==> src/rtl/sumador_serie.sv <==
// Digit-serial unsigned adder: adds DIGIT bits per clock over WIDTH/DIGIT cycles
// and publishes {carry_out, sum} once, with a one-cycle done pulse.
module sumador_serie #(
  parameter int WIDTH = 8,
  parameter int DIGIT = 1
) (
  input  logic             clk,
  input  logic             rst,
  input  logic             start,
  input  logic [WIDTH-1:0] a,
  input  logic [WIDTH-1:0] b,
  input  logic             cin,
  output logic             busy,
  output logic             done,
  output logic [WIDTH:0]   sum
);

  localparam int N     = WIDTH / DIGIT;
  localparam int CNT_W = (N > 1) ? $clog2(N) : 1;
  localparam logic [CNT_W-1:0] LAST = CNT_W'(N - 1);

  if (WIDTH < 2) begin : g_bad_width
    $error("sumador_serie: WIDTH must be at least 2");
  end
  if (DIGIT < 1 || (WIDTH % DIGIT) != 0) begin : g_bad_digit
    $error("sumador_serie: DIGIT must divide WIDTH exactly");
  end

  typedef enum logic [1:0] {IDLE, RUN, DONE} state_t;

  state_t           state_q, state_d;
  logic [WIDTH-1:0] a_q, a_d;
  logic [WIDTH-1:0] b_q, b_d;
  logic [WIDTH-1:0] res_q, res_d;
  logic             carry_q, carry_d;
  logic [CNT_W-1:0] cnt_q, cnt_d;
  logic [WIDTH:0]   sum_q, sum_d;

  logic [DIGIT:0]   digit_sum;
  logic [WIDTH-1:0] res_shift;
  logic             accept;
  logic             last;

  // State register
  always_ff @(posedge clk or posedge rst) begin
    if (rst) begin
      state_q <= IDLE;
    end else begin
      state_q <= state_d;
    end
  end

  // Next-state logic
  always_comb begin
    state_d = state_q;
    case (state_q)
      IDLE:    if (start) state_d = RUN;
      RUN:     if (cnt_q == LAST) state_d = DONE;
      DONE:    state_d = start ? RUN : IDLE;
      default: state_d = IDLE;
    endcase
  end

  // Outputs decode straight from registers, so no input reaches an output combinationally
  always_comb begin
    busy = (state_q == RUN);
    done = (state_q == DONE);
    sum  = sum_q;
  end

  // Datapath: one digit per RUN cycle, the partial result enters from the top
  always_comb begin
    accept    = start && (state_q != RUN);
    last      = (state_q == RUN) && (cnt_q == LAST);
    digit_sum = {1'b0, a_q[DIGIT-1:0]} + {1'b0, b_q[DIGIT-1:0]}
              + {{DIGIT{1'b0}}, carry_q};
    res_shift = (res_q >> DIGIT)
              | (WIDTH'(digit_sum[DIGIT-1:0]) << (WIDTH - DIGIT));

    a_d     = a_q;
    b_d     = b_q;
    res_d   = res_q;
    carry_d = carry_q;
    cnt_d   = cnt_q;
    sum_d   = sum_q;

    if (accept) begin
      a_d     = a;
      b_d     = b;
      carry_d = cin;
      cnt_d   = '0;
      res_d   = '0;
    end else if (state_q == RUN) begin
      a_d     = a_q >> DIGIT;
      b_d     = b_q >> DIGIT;
      carry_d = digit_sum[DIGIT];
      res_d   = res_shift;
      cnt_d   = cnt_q + CNT_W'(1);
    end

    if (last) begin
      sum_d = {digit_sum[DIGIT], res_shift};
    end
  end

  always_ff @(posedge clk or posedge rst) begin
    if (rst) begin
      a_q     <= '0;
      b_q     <= '0;
      res_q   <= '0;
      carry_q <= 1'b0;
      cnt_q   <= '0;
      sum_q   <= '0;
    end else begin
      a_q     <= a_d;
      b_q     <= b_d;
      res_q   <= res_d;
      carry_q <= carry_d;
      cnt_q   <= cnt_d;
      sum_q   <= sum_d;
    end
  end

endmodule

==> config.mk <==
export PLATFORM = asap7
export DESIGN_NAME = sumador_serie
export DESIGN_NICKNAME = d
export VERILOG_FILES = /design/src/rtl/sumador_serie.sv
export SDC_FILE = /design/constraint.sdc
export NUM_CORES = 1
export LEC_CHECK = 0
export BUFFER_PORTS_ARGS = -buffer_cell BUFx2_ASAP7_75t_R
export CAP_MARGIN = 20
export CORE_MARGIN = 1
export CORE_UTILIZATION = 45
export CORNER = TC
export CTS_BUF_LIST = BUFx8_ASAP7_75t_R BUFx16f_ASAP7_75t_R
export CTS_CLUSTER_SIZE = 20
export DETAILED_ROUTE_END_ITERATION = 6
export GPL_TIMING_DRIVEN = 0
export PLACE_DENSITY = 0.74
export SLEW_MARGIN = 15
export SYNTH_ARGS = -nofsm -noshare
export SYNTH_HDL_FRONTEND = slang
export SYNTH_SLANG_ARGS = --single-unit
==> constraint.sdc <==
# times in ps, capacitances in fF
create_clock -name clk -period 230 [get_ports clk]
set_input_delay 11.5 -clock clk [delete_from_list [all_inputs] [get_ports clk]]
set_output_delay 11.5 -clock clk [all_outputs]
set_load 2 [all_outputs]
# Word level (Yosys, flattened, before mapping)
# Cells that the tools add are included.
[word_totals] reg_bits=39 latchBits=0 ramBits=0 romBits=0 out_inout_bits=11 wordCells=36 n_memories=0
[op_classes] n_addsub=3 n_mul=0 n_div=0 order_cmp=0 n_eq_ne=6 shift=0 n_mux=14 bitwise=1 reduce_logical=5
[op_table] operator="2-to-1 mux 8 bit" count=6
[op_table] operator="OR 7 x 8 -> 8 bit" count=1
[op_table] operator="2-to-1 mux 3 bit" count=2
[op_table] operator="one-hot mux 2 bit (3 select lines)" count=1
[op_table] operator="2-to-1 mux 2 bit" count=2
[op_table] operator="inequality test 2 x 1 -> 1 bit (second input constant)" count=2
[op_table] operator="adder 3 x 1 -> 3 bit (second input constant)" count=1
[op_table] operator="equality test 3 bit (second input constant)" count=1
[op_table] operator="2-to-1 mux 1 bit" count=3
[op_table] operator="adder 1 x 1 -> 2 bit" count=1
[op_table] operator="adder 2 x 1 -> 2 bit" count=1
[op_table] operator="equality test 2 x 1 -> 1 bit (second input constant)" count=1
[op_table] operator="equality test 2 bit (second input constant)" count=1
[op_table] operator="logical AND 1 bit" count=2
[op_table] operator="logical NOT 2 bit" count=1
[op_table] operator="inequality test 2 bit (second input constant)" count=1
[op_table] operator="AND reduction 2 bit" count=1
[op_table] operator="nonzero test 2 bit" count=1

# Depth between registers and ports, before layout
# Gate-level depths: netlist (run 1).
[depth] depth_word=5 ltp_mapped=5 mapped_depth_nobuf=4

# Least setup slack after synthesis (run 1)
# Ideal clock, no wire load.
[synth_path] kind="register to register" from="reg cnt_q[1]" to="reg sum_q[0], in the netlist sum[0]" setup_ps=23.5 t_arrival_ps=182.4 t_required_ps=206.5 path_slack_ps=24.1 path_stages_with_launch=5 path_cell_list="DFFASRHQNx1 OR3x1 OR3x1 BUFx6f AOI21x1"
[synth_via] elab_chain_cells=2
[synth_lines] item="start: declaration" line_no="36" source="logic [CNT_W-1:0] cnt_q, cnt_d;"
[synth_lines] item="start signal: assignment" line_no="119" source="cnt_q <= cnt_d;"
[synth_lines] item="equality test 3 bit" line_no="74" source="last = (state_q == RUN) && (cnt_q == LAST);"
[synth_lines] item="logical AND 1 bit" line_no="74"
[synth_lines] item="end signal: assignment" line_no="120" source="sum_q <= sum_d;"
[synth_lines] item="end: declaration" line_no="37" source="logic [WIDTH:0] sum_q, sum_d;"
# No other way between the ends.
# A chain may end at the register's enable or synchronous reset.

# Final worst setup path (run 1)
[layout_path] from="reg cnt_q[1]" to="reg sum_q[7], in the netlist sum[7]"
# Same word-level chain as after synthesis.

==> results of run 1 <==
[where the power goes]
part	switching (mW)	total (mW)	internal (mW)
Clock	0.0669	0.145	0.0779
Combinational	0.214	0.435	0.222
Sequential	0.0790	0.409	0.330
Total	0.360	0.989	0.630
[what timing repair did]
| action | 4_1_cts | 5_1_grt |
|---|---|---|
| endpoints found under the hold margin | 14 | 0 |
| setup buffers | 0 | 1 |
| hold buffers | 4 | 0 |
| setup endpoints to repair | 0 | 1 |
[registers in the layout, indices dropped and copies added (netlist names)]
name / count
cnt_q: 3
a_q: 8
state_q: 2
carry_q: 1
sum: 9
res_q: 7
b_q: 8
[metal layers]
metal  track usage [%]  part of all wire [%]  vias to the layer above
M5               2.699                   4.7                        0
M7                   0                     0                        -
M6                   0                     0                        0
M4               1.972                   9.4                       21
M1                   -                     -                      766
M2               15.49                    36                     1060
M3               12.79                    49                      111
[layout make-up]
cell class              count  area [um2]
fillers                   333       26.10
flip-flops and latches     38       14.41
multi-input cells         105       11.63
repair buffers             35       2.814
well taps                  58       1.691
tie cells                  38       1.662
inverters                  35       1.575
plain buffers              14       1.210
clock buffers               5      0.8748
clock inverters             3      0.1895
[cell families (layout without fill, tap and decap cells)]
family,Yosys count,after routing,synth area share [%]
AOI/OAI and AO/OA,61,61,25.62
buffers and inverters,49,92,9.601
and+or+nand+nor,43,43,14.00
DFF,38,38,49.92
adders and majority gates,1,1,0.7074
other,1,38,0.1516
[through the flow]
step / hold WS, ps / power, mW / util (%) / worst slack, ps
CTS: 2.306 / 0.9912 / 57.87 / 6.429
floorplan: 30.14 / 0.7663 / - / 24.06
detailed placement: 25.94 / 0.8458 / 55.69 / 12.20
global route: 2.015 / 1.030 / 58.01 / 5.199
global placement: 46.47 / 0.8385 / 55.15 / 13.38
finish: 3.229 / 0.9892 / 58.01 / 14.50
[critical path: cells and delay by family (launching register included)]
family	cells	cell delay, ps
flops	1	79
simple gates	2	77
buf+inv	1	24
compound gates	1	14
[final timing paths]
path | startpoint | to | slack [ps]
worst max-delay path | cnt_q[1] | sum[7] | 15
worst min-delay path | b[3] | b_q[3] | 3
worst max register to register | cnt_q[1] | sum[7] | 15
worst min register to register | res_q[4] | res_q[3] | 57
max in group asynchronous | rst | res_q[4] | 161
min in group asynchronous | rst | sum[2] | 9
[synthesized netlist by cell type (all sizes together), types with 2 or more instances]
cell type  count
AO31           2
OR2            8
AO221         14
OAI21          8
DFFASRHQN     38
NAND2          4
OA21          15
NOR2          15
OA211          2
BUF           14
AND4          10
AOI21          9
INV           35
AND3           2
AO21           9
OR3            2
==> results.sh, run 1 <==
export IMPL_status="finished, final reports clean"
export IMPL_max_cap_viol_count=0
export IMPL_cts_tree="built"
export IMPL_critPathMaxFanout=10
export IMPL_synth_avg_cell_area_um2=0.1495
export IMPL_cp_cell_sequence="OR3x1, OR3x1, BUFx6f, AOI21x1"
export IMPL_crit_path_start_kind="flop"
export IMPL_drc_errors=0
export IMPL_synth_cell_types=27
export IMPL_clk_latency_ps=47
export IMPL_critPathKind="reg2reg"
export IMPL_initial_core_util_pct=46.42
export IMPL_io_buffers=29
export IMPL_hp_class="in2reg"
export IMPL_row_count=29
export IMPL_crit_slowest_cell="DFFASRHQNx1"
export IMPL_diodes=0
export IMPL_p_leak_nw=22.89
export IMPL_fin_tns_setup_ps=0
export IMPL_syn_cell_area_um2=28.85
export IMPL_rsz0062_at_grt="no"
export IMPL_hold_depth=3
export IMPL_avgRoutedWirePerCell_um=1.544
export IMPL_ir_worst_vdd_uv=6415
export IMPL_crit_path_max_incr_delay_ps=79
export IMPL_drtIter0Drc=65
export IMPL_ff2ff_path_depth=4
export IMPL_ant_nets=0
export IMPL_clock_tree_buffer_depth=2
export IMPL_min_period_over_period_pct=93.69
export IMPL_finalSetupViolCount=0
export IMPL_die_area_um2=100.1
export IMPL_first_pass_iters=3
export IMPL_grt_max_degree=27
export IMPL_placed_cell_area_um2=34.61
export IMPL_drive_gt1_share_pct=32.97
export IMPL_required_ps=259
export IMPL_cts_clk_slew_worst_paths_ps=15
export IMPL_synth_ff_type="DFFASRHQNx1"
export IMPL_cp_end_kind="flop"
export IMPL_yosysTopAreaCellShare_pct=49.92
export IMPL_layout_commonest_cell="BUFx2"
export IMPL_final_cell_mix="BUFx2, DFFASRHQNx1, TIEHIx1"
export IMPL_grt_pass1_wl_um=860
export IMPL_wl_um=511
export IMPL_wl_m2_um=186
export IMPL_postSynthCellCount=193
export IMPL_ys_async_sr_fraction_pct=100.0
export IMPL_dr_wl_m4_um=48
export IMPL_gr_usage_all_layers_pct=6.726
export IMPL_yosys_warnings=1
export IMPL_dp_cells=318
export IMPL_fmax_mhz=4640
export IMPL_relSlewSlack_pct=77.80
export IMPL_vias=1958
export IMPL_synth_top_area_cell="DFFASRHQNx1"
export IMPL_dr_wl_m3_um=252
export IMPL_power_density_nw_per_um2=27440
export IMPL_syn2layout_area_growth_pct=24.96
export IMPL_io_pins=31
export IMPL_final_hold_viol_count=0
export IMPL_synth_area_leaders="DFFASRHQNx1, AO221x1, OA21x2, INVx1, NOR2x1"
export IMPL_drv_slew=0
export IMPL_die_y_um=10.01
export IMPL_clock_sinks=38
export IMPL_crit_arrival_ps=244
export IMPL_tightest_slew_ps=71.04
export IMPL_final_cells=331
export IMPL_cts_buffers=5
export IMPL_clockRootBuffer="BUFx8"
export IMPL_die_w_um=10.01
export IMPL_final_min_clock_period_ps=215.5
export IMPL_htreeDepth=2
export IMPL_ys_seq_elements=38
export IMPL_num_nets_final=293
export IMPL_viasPerCell=5.915
export IMPL_critPathMostFrequentCell="OR3x1"
export IMPL_place_congestion=0.5300
export IMPL_cts_resized=0
export IMPL_first_global_vias=1875
export IMPL_hpwl_um=372.7
export IMPL_yosysSeqAreaShare_pct=49.92
export IMPL_fin_area_um2=36.06
export IMPL_clock_skew_ps=1.970
export IMPL_overflow=0
export IMPL_design_core_area_um2=62.15
Power figures use the tool's default switching activity.
==> run 2, diff against run 1 <==
--- a/config.mk
+++ b/config.mk
@@ -15,6 +15,7 @@
 export DETAILED_ROUTE_END_ITERATION = 6
 export GPL_TIMING_DRIVEN = 0
 export PLACE_DENSITY = 0.74
+export RECOVER_POWER = 50
 export SLEW_MARGIN = 15
 export SYNTH_ARGS = -nofsm -noshare
 export SYNTH_HDL_FRONTEND = slang
==> run 2 against run 1 <==
  * Clock-buffer cell count did not move
  * Final cell count is the same
  * Global-route usage did not move
  * Non-clock buffer count stayed put
  * Largest cell class unchanged
  * Sequential share of layout area increased by 0.29 points
==> results.sh, run 2 (synthesized netlist as in run 1, its figures left out) <==
export IMPL_status="finished, final reports clean"
export IMPL_syn2layout_area_growth_pct=24.05
export IMPL_min_period_over_period_pct=93.70
export IMPL_final_cell_mix="BUFx2, DFFASRHQNx1, TIEHIx1"
export IMPL_hp_class="in2reg"
export IMPL_clock_sinks=38
export IMPL_final_cells=331
export IMPL_first_pass_iters=3
export IMPL_ant_nets=0
export IMPL_first_global_vias=1875
export IMPL_crit_path_start_kind="flop"
export IMPL_initial_core_util_pct=46.42
export IMPL_p_leak_nw=22.42
export IMPL_num_nets_final=293
export IMPL_wl_um=511
export IMPL_required_ps=259
export IMPL_largest_register_ffs=9
export IMPL_drv_slew=0
export IMPL_max_cap_viol_count=0
export IMPL_io_pins=31
export IMPL_cts_tree="built"
export IMPL_routed_top_layer="M5"
export IMPL_grt_pass1_wl_um=860
export IMPL_design_core_area_um2=62.15
export IMPL_ir_worst_vdd_uv=6415
export IMPL_avgRoutedWirePerCell_um=1.544
export IMPL_cts_clk_slew_worst_paths_ps=15
export IMPL_cp_end_kind="flop"
export IMPL_row_count=29
export IMPL_crit_arrival_ps=244
export IMPL_cts_buffers=5
export IMPL_layout_commonest_cell="BUFx2"
export IMPL_clock_tree_buffer_depth=2
export IMPL_tightest_slew_ps=118.0
export IMPL_dr_wl_m4_um=48
export IMPL_io_buffers=29
export IMPL_drc_errors=0
export IMPL_fmax_mhz=4640
export IMPL_drtIter0Drc=65
export IMPL_finalSetupViolCount=0
export IMPL_viasPerCell=5.915
export IMPL_drive_gt1_share_pct=32.60
export IMPL_hpwl_um=372.7
export IMPL_place_congestion=0.5300
export IMPL_final_min_clock_period_ps=215.5
export IMPL_die_area_um2=100.1
export IMPL_cts_resized=0
export IMPL_power_density_nw_per_um2=27590
export IMPL_diodes=0
export IMPL_reg2reg_from="cnt_q[1]"
export IMPL_critPathKind="reg2reg"
export IMPL_die_w_um=10.01
export IMPL_fin_tns_setup_ps=0
export IMPL_overflow=0
export IMPL_gr_usage_all_layers_pct=6.726
export IMPL_die_y_um=10.01
export IMPL_vias=1958
export IMPL_clk_latency_ps=47
export IMPL_rsz0062_at_grt="no"
export IMPL_final_hold_viol_count=0
export IMPL_critPathMaxFanout=10
export IMPL_relSlewSlack_pct=63.14
export IMPL_clockRootBuffer="BUFx8"
export IMPL_worstSetupStartpoint="cnt_q[1]"
export IMPL_htreeDepth=2
export IMPL_dr_wl_m3_um=252
export IMPL_wl_m2_um=185
export IMPL_clock_skew_ps=1.970
export IMPL_min_delay_start="b[3]"
export IMPL_grt_max_degree=27
export IMPL_dp_cells=318
run 2: changes by cell type in the layout (fill, tap and decap cells not counted):
cell	previous run	this run
INVx2	5	4
BUFx2	40	41
INVx1	32	33
BUFx16f	1	0
run 2: report_power, final:
group / leakage, nW / internal (mW) / total, mW / switching, mW
registers: 6.59 / 0.330 / 0.409 / 0.0790
clock network: 1.37 / 0.0779 / 0.145 / 0.0669
logic: 14.5 / 0.221 / 0.434 / 0.213
run 2: final cells by class:
class | instances | area, um2
timing repair buffer | 35 | 2.566
fill | 336 | 26.36
inverter | 35 | 1.560
buffer | 14 | 1.210
sequential | 38 | 14.41
tie | 38 | 1.662
clock buffer | 5 | 0.8748
clock inverter | 3 | 0.1895
multi-input combinational | 105 | 11.63
tap | 58 | 1.691
run 2: per-layer routing:
metal / up-vias / global-route usage (%)
M1: 766 / -
M2: 1060 / 15.49
M3: 111 / 12.79
M4: 21 / 1.972
M5: 0 / 2.699
M6: 0 / 0
M7: - / 0
run 2: worst paths after layout:
kind / to / cells past startpoint / slack [ps]
worst min-delay path: b_q[3] / 3 / 3
worst min register to register: res_q[3] / 1 / 57
max in group asynchronous: res_q[4] / 5 / 104
min in group asynchronous: b_q[3] / 4 / 19
worst max-delay path: sum[7] / 4 / 15
worst max register to register: sum[7] / 4 / 15
run 2: repair_timing:
action,in CTS,in global routing
endpoints found under the hold margin,14,0
setup buffers,0,1
hold buffers,4,0
setup endpoints to repair,0,1
run 2: metrics by stage:
stage                     util (%)  hold WS [ps]  power, mW  worst slack (ps)  cell area [um2]
final                        57.59         3.231     0.9877             14.50            35.79
after global routing         57.59         2.015      1.028             5.199            35.79
after CTS                    57.87         2.306     0.9912             6.429            35.97
after detailed placement     55.69         25.94     0.8458             12.20            34.61
after global placement       55.15         46.47     0.8385             13.38            34.28
after floorplan                  -         30.14     0.7663             24.06            30.47
run 2: worst max-delay path, stage by stage (launching register included):
cell and delay [ps]:
DFFASRHQNx1 79, OR3x1 43, OR3x1 34, BUFx6f 24, AOI21x1 14
==> run 3, diff against run 2 <==
--- a/config.mk
+++ b/config.mk
@@ -8,13 +8,13 @@
 export BUFFER_PORTS_ARGS = -buffer_cell BUFx2_ASAP7_75t_R
 export CAP_MARGIN = 20
 export CORE_MARGIN = 1
-export CORE_UTILIZATION = 45
+export CORE_UTILIZATION = 44
 export CORNER = TC
-export CTS_BUF_LIST = BUFx8_ASAP7_75t_R BUFx16f_ASAP7_75t_R
+export CTS_BUF_LIST = BUFx8_ASAP7_75t_R
 export CTS_CLUSTER_SIZE = 20
 export DETAILED_ROUTE_END_ITERATION = 6
-export GPL_TIMING_DRIVEN = 0
-export PLACE_DENSITY = 0.74
+export GPL_TIMING_DRIVEN = 1
+export PLACE_DENSITY = 0.72
 export RECOVER_POWER = 50
 export SLEW_MARGIN = 15
 export SYNTH_ARGS = -nofsm -noshare
==> run 3 against run 2 <==
  * Register-to-register slack barely moved
  * Combinational power rose by 6.2%
  * Sequential share of layout area rose by 0.16 points
  * Design area fell by 0.41%
  * Critical path depth fell by 1
  * Clock-buffer cell count did not move
  * Largest cell class unchanged
==> results.sh, run 3 (synthesized netlist as in run 1, its figures left out) <==
export IMPL_status="finished, final reports clean"
export IMPL_design_core_area_um2=63.00
export IMPL_hpwl_um=340.3
export IMPL_ir_worst_vdd_uv=7415
export IMPL_max_cap_viol_count=0
export IMPL_grt_max_degree=39
export IMPL_min_period_over_period_pct=94.20
export IMPL_row_count=29
export IMPL_finalSetupViolCount=0
export IMPL_rsz0062_at_grt="no"
export IMPL_reg2reg_to="sum[8]"
export IMPL_switching_share_pct=35.80
export IMPL_viasPerCell=6.137
export IMPL_clock_sinks=38
export IMPL_worstHoldEndpoint="b_q[3]"
export IMPL_drtIter0Drc=52
export IMPL_critPathKind="reg2reg"
export IMPL_final_cell_mix="DFFASRHQNx1, TIEHIx1, INVx1"
export IMPL_cts_resized=0
export IMPL_required_ps=257
export IMPL_place_congestion=0.5209
export IMPL_cts_hold_buf=2
export IMPL_final_hold_viol_count=0
export IMPL_hp_class="in2reg"
export IMPL_final_min_clock_period_ps=216.7
export IMPL_placed_cell_area_um2=34.48
export IMPL_power_internal_mw=0.6453
export IMPL_diodes=0
export IMPL_comb_power_share_pct=45.8
export IMPL_overflow=0
export IMPL_first_pass_iters=5
export IMPL_largest_register_ffs=9
export IMPL_fin_tns_setup_ps=0
export IMPL_syn2layout_area_growth_pct=23.55
export IMPL_crit_path_start_kind="flop"
export IMPL_p_leak_nw=22.21
export IMPL_clockRootBuffer="BUFx8"
export IMPL_cts_setup_buffers=0
export IMPL_critPathMaxFanout=10
export IMPL_tightest_slew_ps=164.2
export IMPL_r2r_slack_ps=13
export IMPL_min_delay_start="b[3]"
export IMPL_vias=2013
export IMPL_die_y_um=10.10
export IMPL_cp_end_kind="flop"
export IMPL_reg2reg_from="state_q[1]"
export IMPL_io_buffers=30
export IMPL_cts_buffers=5
export IMPL_cts_tree="built"
export IMPL_relSlewSlack_pct=48.70
export IMPL_avgRoutedWirePerCell_um=1.476
export IMPL_ant_nets=0
export IMPL_drv_slew=0
export IMPL_num_nets_final=290
export IMPL_power_density_nw_per_um2=28200
export IMPL_fmax_mhz=4616
export IMPL_wl_um=484
export IMPL_grt_pass1_wl_um=819
export IMPL_fin_area_um2=35.65
export IMPL_clk_latency_ps=47
export IMPL_hold_depth=3
export IMPL_gr_usage_all_layers_pct=6.354
export IMPL_die_w_um=10.10
export IMPL_worstSetupStartpoint="state_q[1]"
export IMPL_ff2ff_path_depth=3
export IMPL_drive_gt1_share_pct=31.11
export IMPL_p_total_mw=1.005
export IMPL_cts_clk_slew_worst_paths_ps=15
export IMPL_p_switching_mw=0.3599
export IMPL_htreeDepth=2
export IMPL_drc_errors=0
export IMPL_clock_tree_buffer_depth=2
export IMPL_power_frac_seq_pct=39.9
export IMPL_io_pins=31
export IMPL_clock_skew_ps=2.395
export IMPL_first_global_vias=1881
export IMPL_initial_core_util_pct=45.80
export IMPL_clkPwrFrac_pct=14.2
export IMPL_die_area_um2=101.9
export IMPL_crit_arrival_ps=243
-- run 3: critical path: stages (launching register included) --
cell and delay (ps):
DFFASRHQNx1 78, INVx1 23, OR3x1 67, AOI21x1 24
-- run 3: worst max path at each step --
stage | endpoint | slack (ps)
after floorplan | sum[0] | 24
after global placement | sum[8] | 16
after detailed placement | sum[3] | 12
after CTS | sum[8] | 14
after global routing | sum[8] | 7
final | sum[8] | 13
-- run 3: area by class of cell --
class / instances / area, um2
Fill cell: 348 / 27.35
Sequential cell: 38 / 14.41
Multi-Input combinational cell: 105 / 11.63
Timing Repair Buffer: 46 / 3.660
Tap cell: 58 / 1.691
Tie cell: 38 / 1.662
Inverter: 35 / 1.560
Clock buffer: 5 / 0.8748
Clock inverter: 3 / 0.1604
-- run 3: power groups by stage --
stage,sequential (mW),combinational (mW),clock [mW]
CTS,0.402,0.464,0.144
global route,0.407,0.485,0.151
detailed placement,0.406,0.462,0
finish,0.401,0.461,0.143
floorplan,0.406,0.360,0
global placement,0.406,0.458,0
-- run 3: per-stage QoR --
| step | utilization (%) | cells | setup slack (ps) | hold WS, ps |
|---|---|---|---|---|
| 3_3_place_gp | 54.73 | 318 | 15.95 | 46.43 |
| 3_5_place_dp | 54.73 | 318 | 12.26 | 46.61 |
| 2_1_floorplan | - | 230 | 24.06 | 30.14 |
| 6_report | 56.58 | 328 | 13.34 | 2.387 |
| 4_1_cts | 56.61 | 328 | 13.55 | 1.804 |
| 5_1_grt | 56.58 | 328 | 6.783 | 1.863 |
-- run 3: routing by layer --
layer	vias up	wire length [um]	global-route usage, %
M7	-	0	0
M6	0	0	0
M5	0	21	2.747
M4	22	50	2.028
M3	120	231	12.35
M2	1111	181	14.14
M1	760	-	-
